$ cat config.mk
export PLATFORM = asap7
export DESIGN_NAME = uart_tx_arbiter
export DESIGN_NICKNAME = d
export VERILOG_FILES = /design/src/rtl/uart_pkg.sv /design/src/rtl/uart_tx_arbiter_rr_picker.sv /design/src/rtl/uart_tx_arbiter.sv
export SDC_FILE = /design/constraint.sdc
export NUM_CORES = 1
export LEC_CHECK = 0
export ABC_AREA = 0
export ABC_CLOCK_PERIOD_IN_PS = 305
export CAP_MARGIN = 20
export CORE_MARGIN = 2
export CORE_UTILIZATION = 55
export CORNER = TC
export CTS_CLUSTER_SIZE = 24
export DETAILED_ROUTE_END_ITERATION = 7
export DONT_BUFFER_PORTS = 1
export GPL_TIMING_DRIVEN = 0
export PLACE_DENSITY = 0.87
export SYNTH_ARGS = -nofsm -noshare
export SYNTH_HDL_FRONTEND = slang
export SYNTH_SLANG_ARGS = --single-unit
$ cat constraint.sdc
# times in ps, capacitances in fF
create_clock -name clk -period 305 [get_ports clk]
set_input_delay 61 -clock clk [delete_from_list [all_inputs] [get_ports clk]]
set_output_delay 61 -clock clk [all_outputs]
set_load 3 [all_outputs]
$ cat src/rtl/uart_pkg.sv
// Shared types and constants for the UART transmit arbiter: FSM state
// encoding, frame-config field positions and default parameter values.
package uart_pkg;

    localparam int NREQ_DEF         = 4;
    localparam int DATA_W_DEF       = 8;
    localparam int CFG_W_DEF        = 5;
    localparam int BUSY_TIMEOUT_DEF = 64;

    // Frame config layout: {stop, parity_disabled, parity_type, data_bits[1:0]}
    localparam int CFG_DBITS_LSB    = 0;
    localparam int CFG_DBITS_W      = 2;
    localparam int CFG_PAR_TYPE_BIT = 2;
    localparam int CFG_PAR_DIS_BIT  = 3;
    localparam int CFG_STOP_BIT     = 4;

    typedef enum logic [1:0] {
        ST_IDLE      = 2'd0,
        ST_START     = 2'd1,
        ST_WAIT_BUSY = 2'd2,
        ST_WAIT_DONE = 2'd3
    } arb_state_e;

endpackage

$ cat src/rtl/uart_tx_arbiter_rr_picker.sv
// Combinational round-robin picker: searches upward from the index after
// 'last', wrapping at NREQ-1, and returns the first requester found.
module rr_picker
    import uart_pkg::*;
#(
    parameter int NREQ  = NREQ_DEF,
    parameter int IDX_W = $clog2(NREQ)
) (
    input  logic [NREQ-1:0]  req,
    input  logic [IDX_W-1:0] last,
    output logic [NREQ-1:0]  grant_onehot,
    output logic [IDX_W-1:0] grant_idx,
    output logic             any
);

    always_comb begin
        int cand;
        logic [IDX_W-1:0] idx;
        grant_onehot = '0;
        grant_idx    = '0;
        any          = 1'b0;
        cand         = 0;
        idx          = '0;
        for (int k = 1; k <= NREQ; k++) begin
            cand = int'(last) + k;
            if (cand >= NREQ) begin
                cand = cand - NREQ;
            end
            idx = IDX_W'(cand);
            if (!any && req[idx]) begin
                any               = 1'b1;
                grant_idx         = idx;
                grant_onehot[idx] = 1'b1;
            end
        end
    end

endmodule

$ cat src/rtl/uart_tx_arbiter.sv
// Shares one UART transmitter among NREQ requesters with round-robin
// arbitration, a start pulse per frame and a busy-rise timeout.
module uart_tx_arbiter
    import uart_pkg::*;
#(
    parameter int NREQ         = NREQ_DEF,
    parameter int DATA_W       = DATA_W_DEF,
    parameter int CFG_W        = CFG_W_DEF,
    parameter int BUSY_TIMEOUT = BUSY_TIMEOUT_DEF,
    parameter int ID_W         = $clog2(NREQ)
) (
    input  logic                    clk,
    input  logic                    rst,
    input  logic [NREQ-1:0]         req_valid,
    input  logic [NREQ*DATA_W-1:0]  req_data,
    input  logic [NREQ*CFG_W-1:0]   req_cfg,
    output logic [NREQ-1:0]         req_ready,
    output logic                    tx_start,
    output logic [DATA_W-1:0]       tx_data,
    output logic [CFG_W-1:0]        tx_cfg,
    input  logic                    tx_busy,
    output logic [ID_W-1:0]         grant_id,
    output logic                    grant_active,
    output logic                    timeout_err,
    output arb_state_e              state_dbg
);

    localparam int CNT_W = $clog2(BUSY_TIMEOUT + 1);
    localparam logic [CNT_W-1:0] CNT_LAST = CNT_W'(BUSY_TIMEOUT - 1);

    arb_state_e       state, state_nxt;
    logic [CNT_W-1:0] cnt;
    logic [ID_W-1:0]  last_grant;
    logic [NREQ-1:0]  pick_onehot;
    logic [ID_W-1:0]  pick_idx;
    logic             pick_any;
    logic             accept;

    rr_picker #(
        .NREQ  (NREQ),
        .IDX_W (ID_W)
    ) u_picker (
        .req          (req_valid),
        .last         (last_grant),
        .grant_onehot (pick_onehot),
        .grant_idx    (pick_idx),
        .any          (pick_any)
    );

    always_ff @(posedge clk) begin
        if (rst) begin
            state <= ST_IDLE;
        end else begin
            state <= state_nxt;
        end
    end

    // Counter is zero on the first WAIT_BUSY cycle and clears on exit.
    always_ff @(posedge clk) begin
        if (rst) begin
            cnt <= '0;
        end else if (state == ST_WAIT_BUSY && state_nxt == ST_WAIT_BUSY) begin
            cnt <= cnt + 1'b1;
        end else begin
            cnt <= '0;
        end
    end

    // Handshake: requester i transfers in the cycle where req_valid[i] and
    // req_ready[i] are both high; ready is one-hot and only ever raised in
    // IDLE while the UART is not busy, so a requester may hold or drop valid
    // freely at any other time without affecting the frame in flight.
    always_comb begin
        state_nxt    = state;
        accept       = 1'b0;
        req_ready    = '0;
        tx_start     = 1'b0;
        grant_active = 1'b0;
        timeout_err  = 1'b0;
        if (!rst) begin
            unique case (state)
                ST_IDLE: begin
                    if (pick_any && !tx_busy) begin
                        accept    = 1'b1;
                        req_ready = pick_onehot;
                        state_nxt = ST_START;
                    end
                end
                ST_START: begin
                    tx_start     = 1'b1;
                    grant_active = 1'b1;
                    state_nxt    = ST_WAIT_BUSY;
                end
                ST_WAIT_BUSY: begin
                    grant_active = 1'b1;
                    if (tx_busy) begin
                        state_nxt = ST_WAIT_DONE;
                    end else if (cnt == CNT_LAST) begin
                        timeout_err = 1'b1;
                        state_nxt   = ST_IDLE;
                    end
                end
                ST_WAIT_DONE: begin
                    grant_active = 1'b1;
                    if (!tx_busy) begin
                        state_nxt = ST_IDLE;
                    end
                end
                default: begin
                    state_nxt = ST_IDLE;
                end
            endcase
        end
    end

    // Frame contents are captured once at accept and held until the next one.
    always_ff @(posedge clk) begin
        if (rst) begin
            tx_data    <= '0;
            tx_cfg     <= '0;
            grant_id   <= '0;
            last_grant <= ID_W'(NREQ - 1);
        end else if (accept) begin
            tx_data    <= req_data[pick_idx*DATA_W +: DATA_W];
            tx_cfg     <= req_cfg[pick_idx*CFG_W +: CFG_W];
            grant_id   <= pick_idx;
            last_grant <= pick_idx;
        end
    end

    assign state_dbg = state;

endmodule

==> results.json, run 1 <==
{
  "overflow": 0,
  "numClockSinks": 26,
  "cap_violations": 0,
  "dieHeight_microns": 10.98,
  "boundaryPins": 83,
  "via_count": 2073,
  "synth-seq-cells": 26,
  "pre_cts_ws_ps": -17.81,
  "initial_core_util_pct": 57.38,
  "ys_seq_area_share_pct": 28.32,
  "dr_wl_m3_microns": 252,
  "hold_violations": 0,
  "syn_area_per_cell_sq_um": 0.1190,
  "timing.rr.start": "last_grant[1]",
  "gp_congestion": 0.5443,
  "worstPathArrival_ps": 289,
  "grt_use_total_pct": 6.223,
  "port_buffers": 0,
  "leakage_nw": 27.30,
  "worst_pin_slew_ps": 91.32,
  "fin_ws_ps": -44.59,
  "clkLatencyLatePin_ps": 52,
  "post_dp_cell_area_sq_um": 28.24,
  "crit_path_start": "cnt[0]",
  "area_growth_pct": 12.91,
  "synth.distinct_cells": 31,
  "syn_inst": 225,
  "drc": 0,
  "synthArstFlopShare_pct": 0,
  "yosysWarnings": 1,
  "grt_max_degree": 16,
  "cts-root-buf": "BUFx2",
  "cp_max_fo": 2,
  "setup_viol": 1,
  "crit_path_start_kind": "register",
  "clkSlewWorstSetupHoldPaths_ps": 47,
  "slowest_stage": "DFFHQNx1",
  "dp_hpwl_microns": 503.7,
  "powerDensity_mw_per_mm2": 8885,
  "cts.path.max_buffers": 2,
  "htreeDepth": 1,
  "synth.area.top_cells": "DFFHQNx1 28%, AND2x2 8.8%, NAND2x1 4.9%, AO21x1 4.6%, INVx1 4.6%",
  "vias_per_cell": 7.051,
  "die_w_microns": 10.98,
  "min_from": "req_cfg[7]",
  "num_antenna_cells": 0,
  "syn_area_sq_um": 26.77,
  "end_kind": "output pin",
  "numCtsBuffers": 3,
  "drt-m2-wl_microns": 237,
  "synthFlopType": "DFFHQNx1",
  "drtIter0Drc": 75,
  "yosysTopAreaCell": "DFFHQNx1",
  "yosysTopAreaCellShare_pct": 28.32,
  "dieArea_sq_um": 120.5,
  "p_total_mw": 0.2685,
  "detail_route.wl_per_cell_microns": 2.156,
  "cts_hold_buffers": 0,
  "slew_violations": 0,
  "final_nets": 304,
  "grt_first_pass_wirelength_microns": 986,
  "fin_crit_ps": 349.6,
  "required_ps": 244,
  "drt_wl_total_microns": 634,
  "maxSlewHeadroom_pct": 71.46,
  "m4_length_microns": 73,
  "cts_tree": "built",
  "synth_common_cells": "28 x INVx1, 27 x AND2x2, 26 x DFFHQNx1",
  "finalInstanceArea_sq_um": 30.22,
  "yosys.cell_count.top_type": "INVx1",
  "core-area_sq_um": 46.66,
  "dr.pass1.iters": 4,
  "skew_ps": 4.993,
  "hold_path.class": "in -> reg",
  "status": "finished with violations",
  "grt_pass1_vias": 1932,
  "synthesis.nets": 284,
  "finalCritPeriodShare_pct": 114.6,
  "row_count": 25,
  "path_cells": "OR3x1 -> OR2x2 -> OR3x1 -> OR2x2 -> OR4x1 -> INVx2",
  "worstSetupPathType": "reg -> out",
  "fmax_mhz": 2861,
  "crit_path_max_incr_delay_ps": 63,
  "ant_nets": 0,
  "placedCellCount": 275,
  "rsz0062_at_grt": "yes",
  "violations": "negative setup slack",
  "final_layout_size_suffix_gt1_share_pct": 40.16,
  "peakVddDrop_mv": 2.510,
  "fin_cells": 294
}
-- kinds of logic (layout without fill, tap and decap cells) --
| kind of cell | count (synthesis) | in the layout | share of synthesized area [%] |
|---|---|---|---|
| AND/OR/NAND/NOR | 90 | 90 | 30.83 |
| flip-flops | 26 | 26 | 28.32 |
| AO/OA/AOI/OAI | 63 | 63 | 28.05 |
| buffers and inverters | 45 | 64 | 12.20 |
| XOR/XNOR | 1 | 1 | 0.5991 |
-- worst paths after layout --
kind / end / slack, ps / cells after the start
setup / recovery: timeout_err / -45 / 6
setup reg to reg: tx_data[7] / 9 / 8
hold / removal: tx_cfg[2] / 11 / 2
hold reg to reg: grant_id[1] / 58 / 1
-- cells in the final DEF (no fill, tap or decap), types with 3 or more instances in the layout --
cell type / instances
NAND2x1: 15
OR3x1: 6
AO22x1: 4
AOI21x1: 3
OA21x2: 11
OR2x2: 8
AOI211x1: 5
DFFHQNx1: 26
OAI21x1: 8
AO221x1: 7
AO21x1: 14
INVx1: 26
AND3x1: 10
BUFx6f: 8
AND2x2: 26
BUFx3: 15
AND2x4: 4
BUFx2: 8
INVx2: 3
NOR2x1: 11
AO32x1: 6
-- state kept, by name, summed over array words and instances, names as in the netlist --
name,cells
cnt,7
state_dbg,2
tx_data,8
tx_cfg,5
grant_id,2
last_grant,2
-- per-stage QoR --
| stage | utilization (%) | TNS, ps | hold slack, ps |
|---|---|---|---|
| 2_1_floorplan | - | -6.329 | 56.34 |
| 3_3_place_gp | 60.53 | -20.16 | 58.19 |
| 3_5_place_dp | 60.53 | -22.18 | 58.00 |
| 4_1_cts | 63.84 | -43.95 | 11.58 |
| 5_1_grt | 64.78 | -60.16 | 10.27 |
| 6_report | 64.78 | -44.59 | 11.34 |
-- area by class of cell --
| cell class | count | area [sq um] |
|---|---|---|
| flip-flops and latches | 26 | 7.582 |
| multi-input cells | 154 | 16.29 |
| repair buffers | 16 | 1.443 |
| clock buffers | 3 | 0.2187 |
| plain buffers | 14 | 1.779 |
| fillers | 267 | 16.43 |
| clock inverters | 1 | 0.07290 |
| inverters | 30 | 1.385 |
| well taps | 50 | 1.458 |
-- power by group --
group / leakage [nW] / switching [mW] / internal (mW)
sequential: 5.78 / 0.00560 / 0.113
clock: 0.281 / 0.0320 / 0.0117
combinational: 21.2 / 0.0541 / 0.0516
-- per-layer routing --
layer	GRT usage, %	vias to the layer above	share of wire [%]
M7	0	-	0
M6	0	0	0
M5	3.912	0	11
M4	2.690	48	12
M3	10.62	168	40
M2	13.49	1057	37
M1	-	800	-
-- what timing repair did --
item | 4_1_cts | 5_1_grt
setup endpoints to repair | 5 | 5
pin swaps | 8 | 4
gates resized for setup | 5 | 4
cloned | 0 | 1
setup buffers | 12 | 3
-- critical path: cells and delay by family, from the launching register on --
kind	cells	cell delay, ps
buf+inv	1	15
flops	1	63
simple gates	5	158
No activity file was read; power rests on OpenSTA's default activity.
==> inputs of run 2 (changes only) <==
SETUP_SLACK_MARGIN = 30.0   (was not set)
==> run 2 against run 1 <==
Net effect: the flow still finishes with violations (negative setup slack); die area unchanged; sequential share of layout area decreased by 2.6 points; combinational power increased by 25%.
==> results.json, run 2 (synthesized netlist as in run 1, its figures left out) <==
{
  "final_common_cell": "DFFHQNx1",
  "clkLatencyLatePin_ps": 52,
  "final_layout_size_suffix_gt1_share_pct": 46.18,
  "hold_path.class": "in -> reg",
  "m4_length_microns": 82,
  "dr.pass1.iters": 3,
  "peakVddDrop_mv": 2.404,
  "grt_first_pass_wirelength_mm": 1.053,
  "powerDensity_mw_per_mm2": 8734,
  "fin_crit_ps": 346.7,
  "drtIter0Drc": 37,
  "seq_area_sq_um": 7.582,
  "end_kind": "output pin",
  "final_nets": 322,
  "status": "finished with violations",
  "fin_ws_ps": -41.69,
  "r2r_slack_ps": 15,
  "largestRegisters": "tx_data x8, cnt x7, tx_cfg x5",
  "crit_path_start_kind": "register",
  "numClockSinks": 26,
  "overflow": 0,
  "core-area_sq_um": 46.66,
  "cp_max_fo": 2,
  "skew_ps": 5.775,
  "dieArea_sq_um": 120.5,
  "worstSetupPathType": "reg -> out",
  "finalInstanceArea_sq_um": 33.78,
  "clkSlewWorstSetupHoldPaths_ps": 48,
  "grt_max_degree": 16,
  "dr_wl_m3_microns": 292,
  "hold_violations": 0,
  "initial_core_util_pct": 57.38,
  "gp_congestion": 0.5486,
  "row_count": 25,
  "p_total_mw": 0.2951,
  "post_dp_cell_area_sq_um": 28.53,
  "largest_reg_flops": 8,
  "fin_cells": 312,
  "top_register": "tx_data",
  "vias_per_cell": 6.997,
  "pre_cts_ws_ps": -17.58,
  "numCtsBuffers": 3,
  "placedCellCount": 275,
  "htreeDepth": 1,
  "die_w_microns": 10.98,
  "detail_route.wl_per_cell_microns": 2.228,
  "violations": "negative setup slack",
  "cts_hold_buffers": 0,
  "finalCritPeriodShare_pct": 113.7,
  "cts-root-buf": "BUFx2",
  "num_antenna_cells": 0,
  "boundaryPins": 83,
  "port_buffers": 0,
  "via_count": 2183,
  "mostFrequentLayoutCells": "26 x DFFHQNx1, 25 x INVx1, 25 x BUFx3, 17 x AND2x4, 16 x BUFx6f",
  "drc": 0,
  "worst_pin_slew_ps": 62.62,
  "cts_tree": "built",
  "drt_wl_total_microns": 695,
  "dp_hpwl_microns": 518.2,
  "grt_use_total_pct": 6.677,
  "multiInputGateArea_sq_um": 17.26,
  "setup_viol": 2,
  "grt_pass1_vias": 2042,
  "fillerInstances": 247,
  "fmax_mhz": 2884,
  "holdWs_ps": 11.45,
  "rsz0062_at_grt": "yes",
  "cts.path.max_buffers": 2,
  "maxSlewHeadroom_pct": 80.43,
  "slew_violations": 0,
  "dieHeight_microns": 10.98,
  "cap_violations": 0,
  "ant_nets": 0,
  "leakage_nw": 33.42,
  "worstPathArrival_ps": 286,
  "drt-m2-wl_microns": 240,
  "area_growth_pct": 26.20,
  "required_ps": 244
}
run 2: path summary, 6_finish.rpt:
kind | start | end | depth (start not counted)
setup / recovery | cnt[0] | timeout_err | 6
setup reg to reg | last_grant[1] | tx_cfg[0] | 9
hold / removal | req_data[8] | tx_data[0] | 2
hold reg to reg | grant_id[1] | grant_id[1] | 1
run 2: power by group:
group	internal, mW	switching, mW	total [mW]
Combinational	0.0709	0.0614	0.132
Sequential	0.113	0.00557	0.119
Clock	0.0117	0.0320	0.0437
run 2: cell type report:
type,instances,area share (%)
Inverter,30,4.143
Clock buffer,3,0.6474
Clock inverter,1,0.2158
Timing Repair Buffer,33,10.44
Tap cell,50,4.316
Multi-Input combinational cell,154,51.10
Sequential cell,26,22.44
Buffer,15,6.690
run 2: per-layer routing:
metal | up-vias | track usage [%] | part of all wire (%)
M1 | 836 | - | -
M2 | 1121 | 13.41 | 35
M3 | 167 | 11.85 | 42
M4 | 55 | 3.084 | 12
M5 | 2 | 4.621 | 11
M6 | 2 | 0 | 0
M7 | - | 0 | 0
run 2: timing repair:
action                                  CTS  global route
gates cloned                              1             0
endpoints found under the setup margin   18            21
setup buffers                            29             3
pin swaps                                20            16
resized for setup                        30            15
hold endpoints to repair                  0             0
run 2: through the flow:
stage               setup TNS, ps  util [%]
floorplan                  -6.329         -
global placement           -16.10     61.16
detailed placement         -19.44     61.16
CTS                        -49.88     70.16
global route               -63.91     72.41
finish                     -49.04     72.41
run 2: worst max-delay path, stage by stage (launching register included):
cell and delay (ps):
DFFHQNx1 61, OR3x1 35, OR2x2 26, OR3x1 30
OR2x2 26, OR4x1 40, INVx2 15
==> inputs of run 3 (changes only) <==
CELL_PAD_IN_SITES_DETAIL_PLACEMENT = 1   (was not set)
CELL_PAD_IN_SITES_GLOBAL_PLACEMENT = 2   (was not set)
CORE_UTILIZATION = 33   (was 55)
==> run 3 against run 2 <==
Net effect: the run still ends with negative setup slack unresolved; fmax is 2.5% lower; setup slack worse by 8.8 ps; via count is 2.4% lower; routed wire length is 13% higher; critical path depth stayed put; total power is 1.7% higher; flip-flop and latch count stayed put; register-to-register slack hardly changed; worst hold slack worse by 1.5 ps; non-clock buffer count is 1 higher; critical endpoint unchanged.
==> results.json, run 3 (synthesized netlist as in run 1, its figures left out) <==
{
  "hold_path.class": "in -> reg",
  "slew_violations": 0,
  "largest_reg_flops": 8,
  "skew_ps": 7.294,
  "overflow": 0,
  "clkLatencyLatePin_ps": 54,
  "finalCritPeriodShare_pct": 116.5,
  "end_kind": "output pin",
  "whs_path_depth": 2,
  "numCtsBuffers": 3,
  "required_ps": 244,
  "drc": 0,
  "detail_route.wl_per_cell_microns": 2.391,
  "boundaryPins": 83,
  "cap_violations": 0,
  "crit_end": "timeout_err",
  "cts.path.max_buffers": 2,
  "gp_congestion": 0.5480,
  "ant_nets": 0,
  "hold_violations": 0,
  "final_layout_size_suffix_gt1_share_pct": 46.39,
  "p_total_mw": 0.3000,
  "dp_hpwl_microns": 588.2,
  "violations": "negative setup slack",
  "worst_pin_slew_ps": 57.84,
  "top_register": "tx_data",
  "worstSetupPathType": "reg -> out",
  "finalSetupTns_ps": -65.41,
  "peakVddDrop_mv": 1.774,
  "via_count": 2130,
  "vias_per_cell": 6.514,
  "powerDensity_mw_per_mm2": 8703,
  "die_w_microns": 13.01,
  "largestRegisters": "tx_data x8, cnt x7, tx_cfg x5",
  "leakage_nw": 34.12,
  "timing.rr.end": "tx_cfg[1]",
  "grt_pass1_vias": 2264,
  "grt_first_pass_wirelength_mm": 1.193,
  "crit_path_start_kind": "register",
  "mostFrequentLayoutCells": "26 x INVx1, 26 x DFFHQNx1, 23 x BUFx6f, 21 x AND2x2, 17 x BUFx3",
  "r2r_cells": 10,
  "num_antenna_cells": 0,
  "dieHeight_microns": 13.01,
  "worstPathArrival_ps": 294,
  "cp_max_fo": 3,
  "fin_ws_ps": -50.46,
  "drt_wl_total_microns": 782,
  "path_cells": "OR3x1 -> OR2x2 -> OR3x1 -> OR2x2 -> OR4x1 -> INVx2",
  "dieArea_sq_um": 169.2,
  "htreeDepth": 1,
  "clkSlewWorstSetupHoldPaths_ps": 49,
  "fin_crit_ps": 355.5,
  "crit_path_max_incr_delay_ps": 62,
  "drtIter0Drc": 37,
  "grt_use_total_pct": 5.601,
  "final_nets": 323,
  "core-area_sq_um": 76.98,
  "row_count": 32,
  "crit_path_start": "cnt[1]",
  "cts_tree": "built",
  "grt_max_degree": 16,
  "fmax_mhz": 2813,
  "initial_core_util_pct": 34.77,
  "dr.pass1.iters": 4,
  "fillerInstances": 505,
  "setup_viol": 2,
  "numClockSinks": 26,
  "r2r_slack_ps": 16,
  "slowest_stage": "DFFHQNx1",
  "rsz0062_at_grt": "yes",
  "area_growth_pct": 28.76,
  "cts-root-buf": "BUFx2",
  "timing.rr.start": "last_grant[0]",
  "status": "finished with violations",
  "port_buffers": 0,
  "maxSlewHeadroom_pct": 81.92
}
[run 3: worst min-delay path by stage]
stage / from / end / slack, ps
3_3_place_gp: cnt[6] / cnt[6] / 58
3_5_place_dp: grant_id[1] / grant_id[1] / 58
5_1_grt: req_data[8] / tx_data[0] / 6
4_1_cts: req_data[11] / tx_data[3] / 9
6_report: req_data[8] / tx_data[0] / 10
2_1_floorplan: grant_id[1] / grant_id[1] / 56
[run 3: worst max-delay path: cells and delay by family, from the launching register on]
family / cells / cell delay (ps)
simple gates: 5 / 166
flops: 1 / 62
buf+inv: 1 / 15
[run 3: routing by layer]
metal / global-route usage [%] / wire (microns) / vias to the layer above
M4: 2.404 / 70 / 63
M7: 0 / 0 / -
M2: 10.54 / 274 / 1106
M5: 4.193 / 106 / 0
M6: 0 / 0 / 0
M1: - / - / 838
M3: 10.52 / 331 / 123
[run 3: final cells by class]
cell class                      instances  area [sq um]  area share [%]
Timing Repair Buffer                   34         3.937           11.42
Clock inverter                          1       0.07290          0.2115
Tap cell                               64         1.866           5.415
Buffer                                 15         2.552           7.403
Clock buffer                            3        0.2187          0.6345
Sequential cell                        26         7.582           22.00
Inverter                               30         1.385           4.019
Multi-Input combinational cell        154         16.85           48.90
[run 3: timing repair]
action	in CTS	in global routing
pin swaps	36	19
setup endpoints to repair	20	20
gates resized for setup	47	0
hold buffers	0	0
setup buffers	27	2
gates cloned	5	0
[run 3: through the flow]
| step | utilization [%] | worst slack [ps] | cell area (sq um) | instances | hold slack, ps |
|---|---|---|---|---|---|
| floorplan | - | -6.329 | 27.08 | 225 | 56.34 |
| global placement | 37.59 | -16.24 | 28.94 | 289 | 58.26 |
| detailed placement | 37.59 | -17.63 | 28.94 | 289 | 58.12 |
| CTS | 44.55 | -51.67 | 34.29 | 325 | 8.891 |
| global route | 44.77 | -60.53 | 34.47 | 327 | 6.202 |
| finish | 44.77 | -50.46 | 34.47 | 327 | 9.901 |
[run 3: report_power, final]
part           switching, mW  internal, mW
clock network         0.0321        0.0117
registers            0.00552         0.113
logic                 0.0622        0.0750
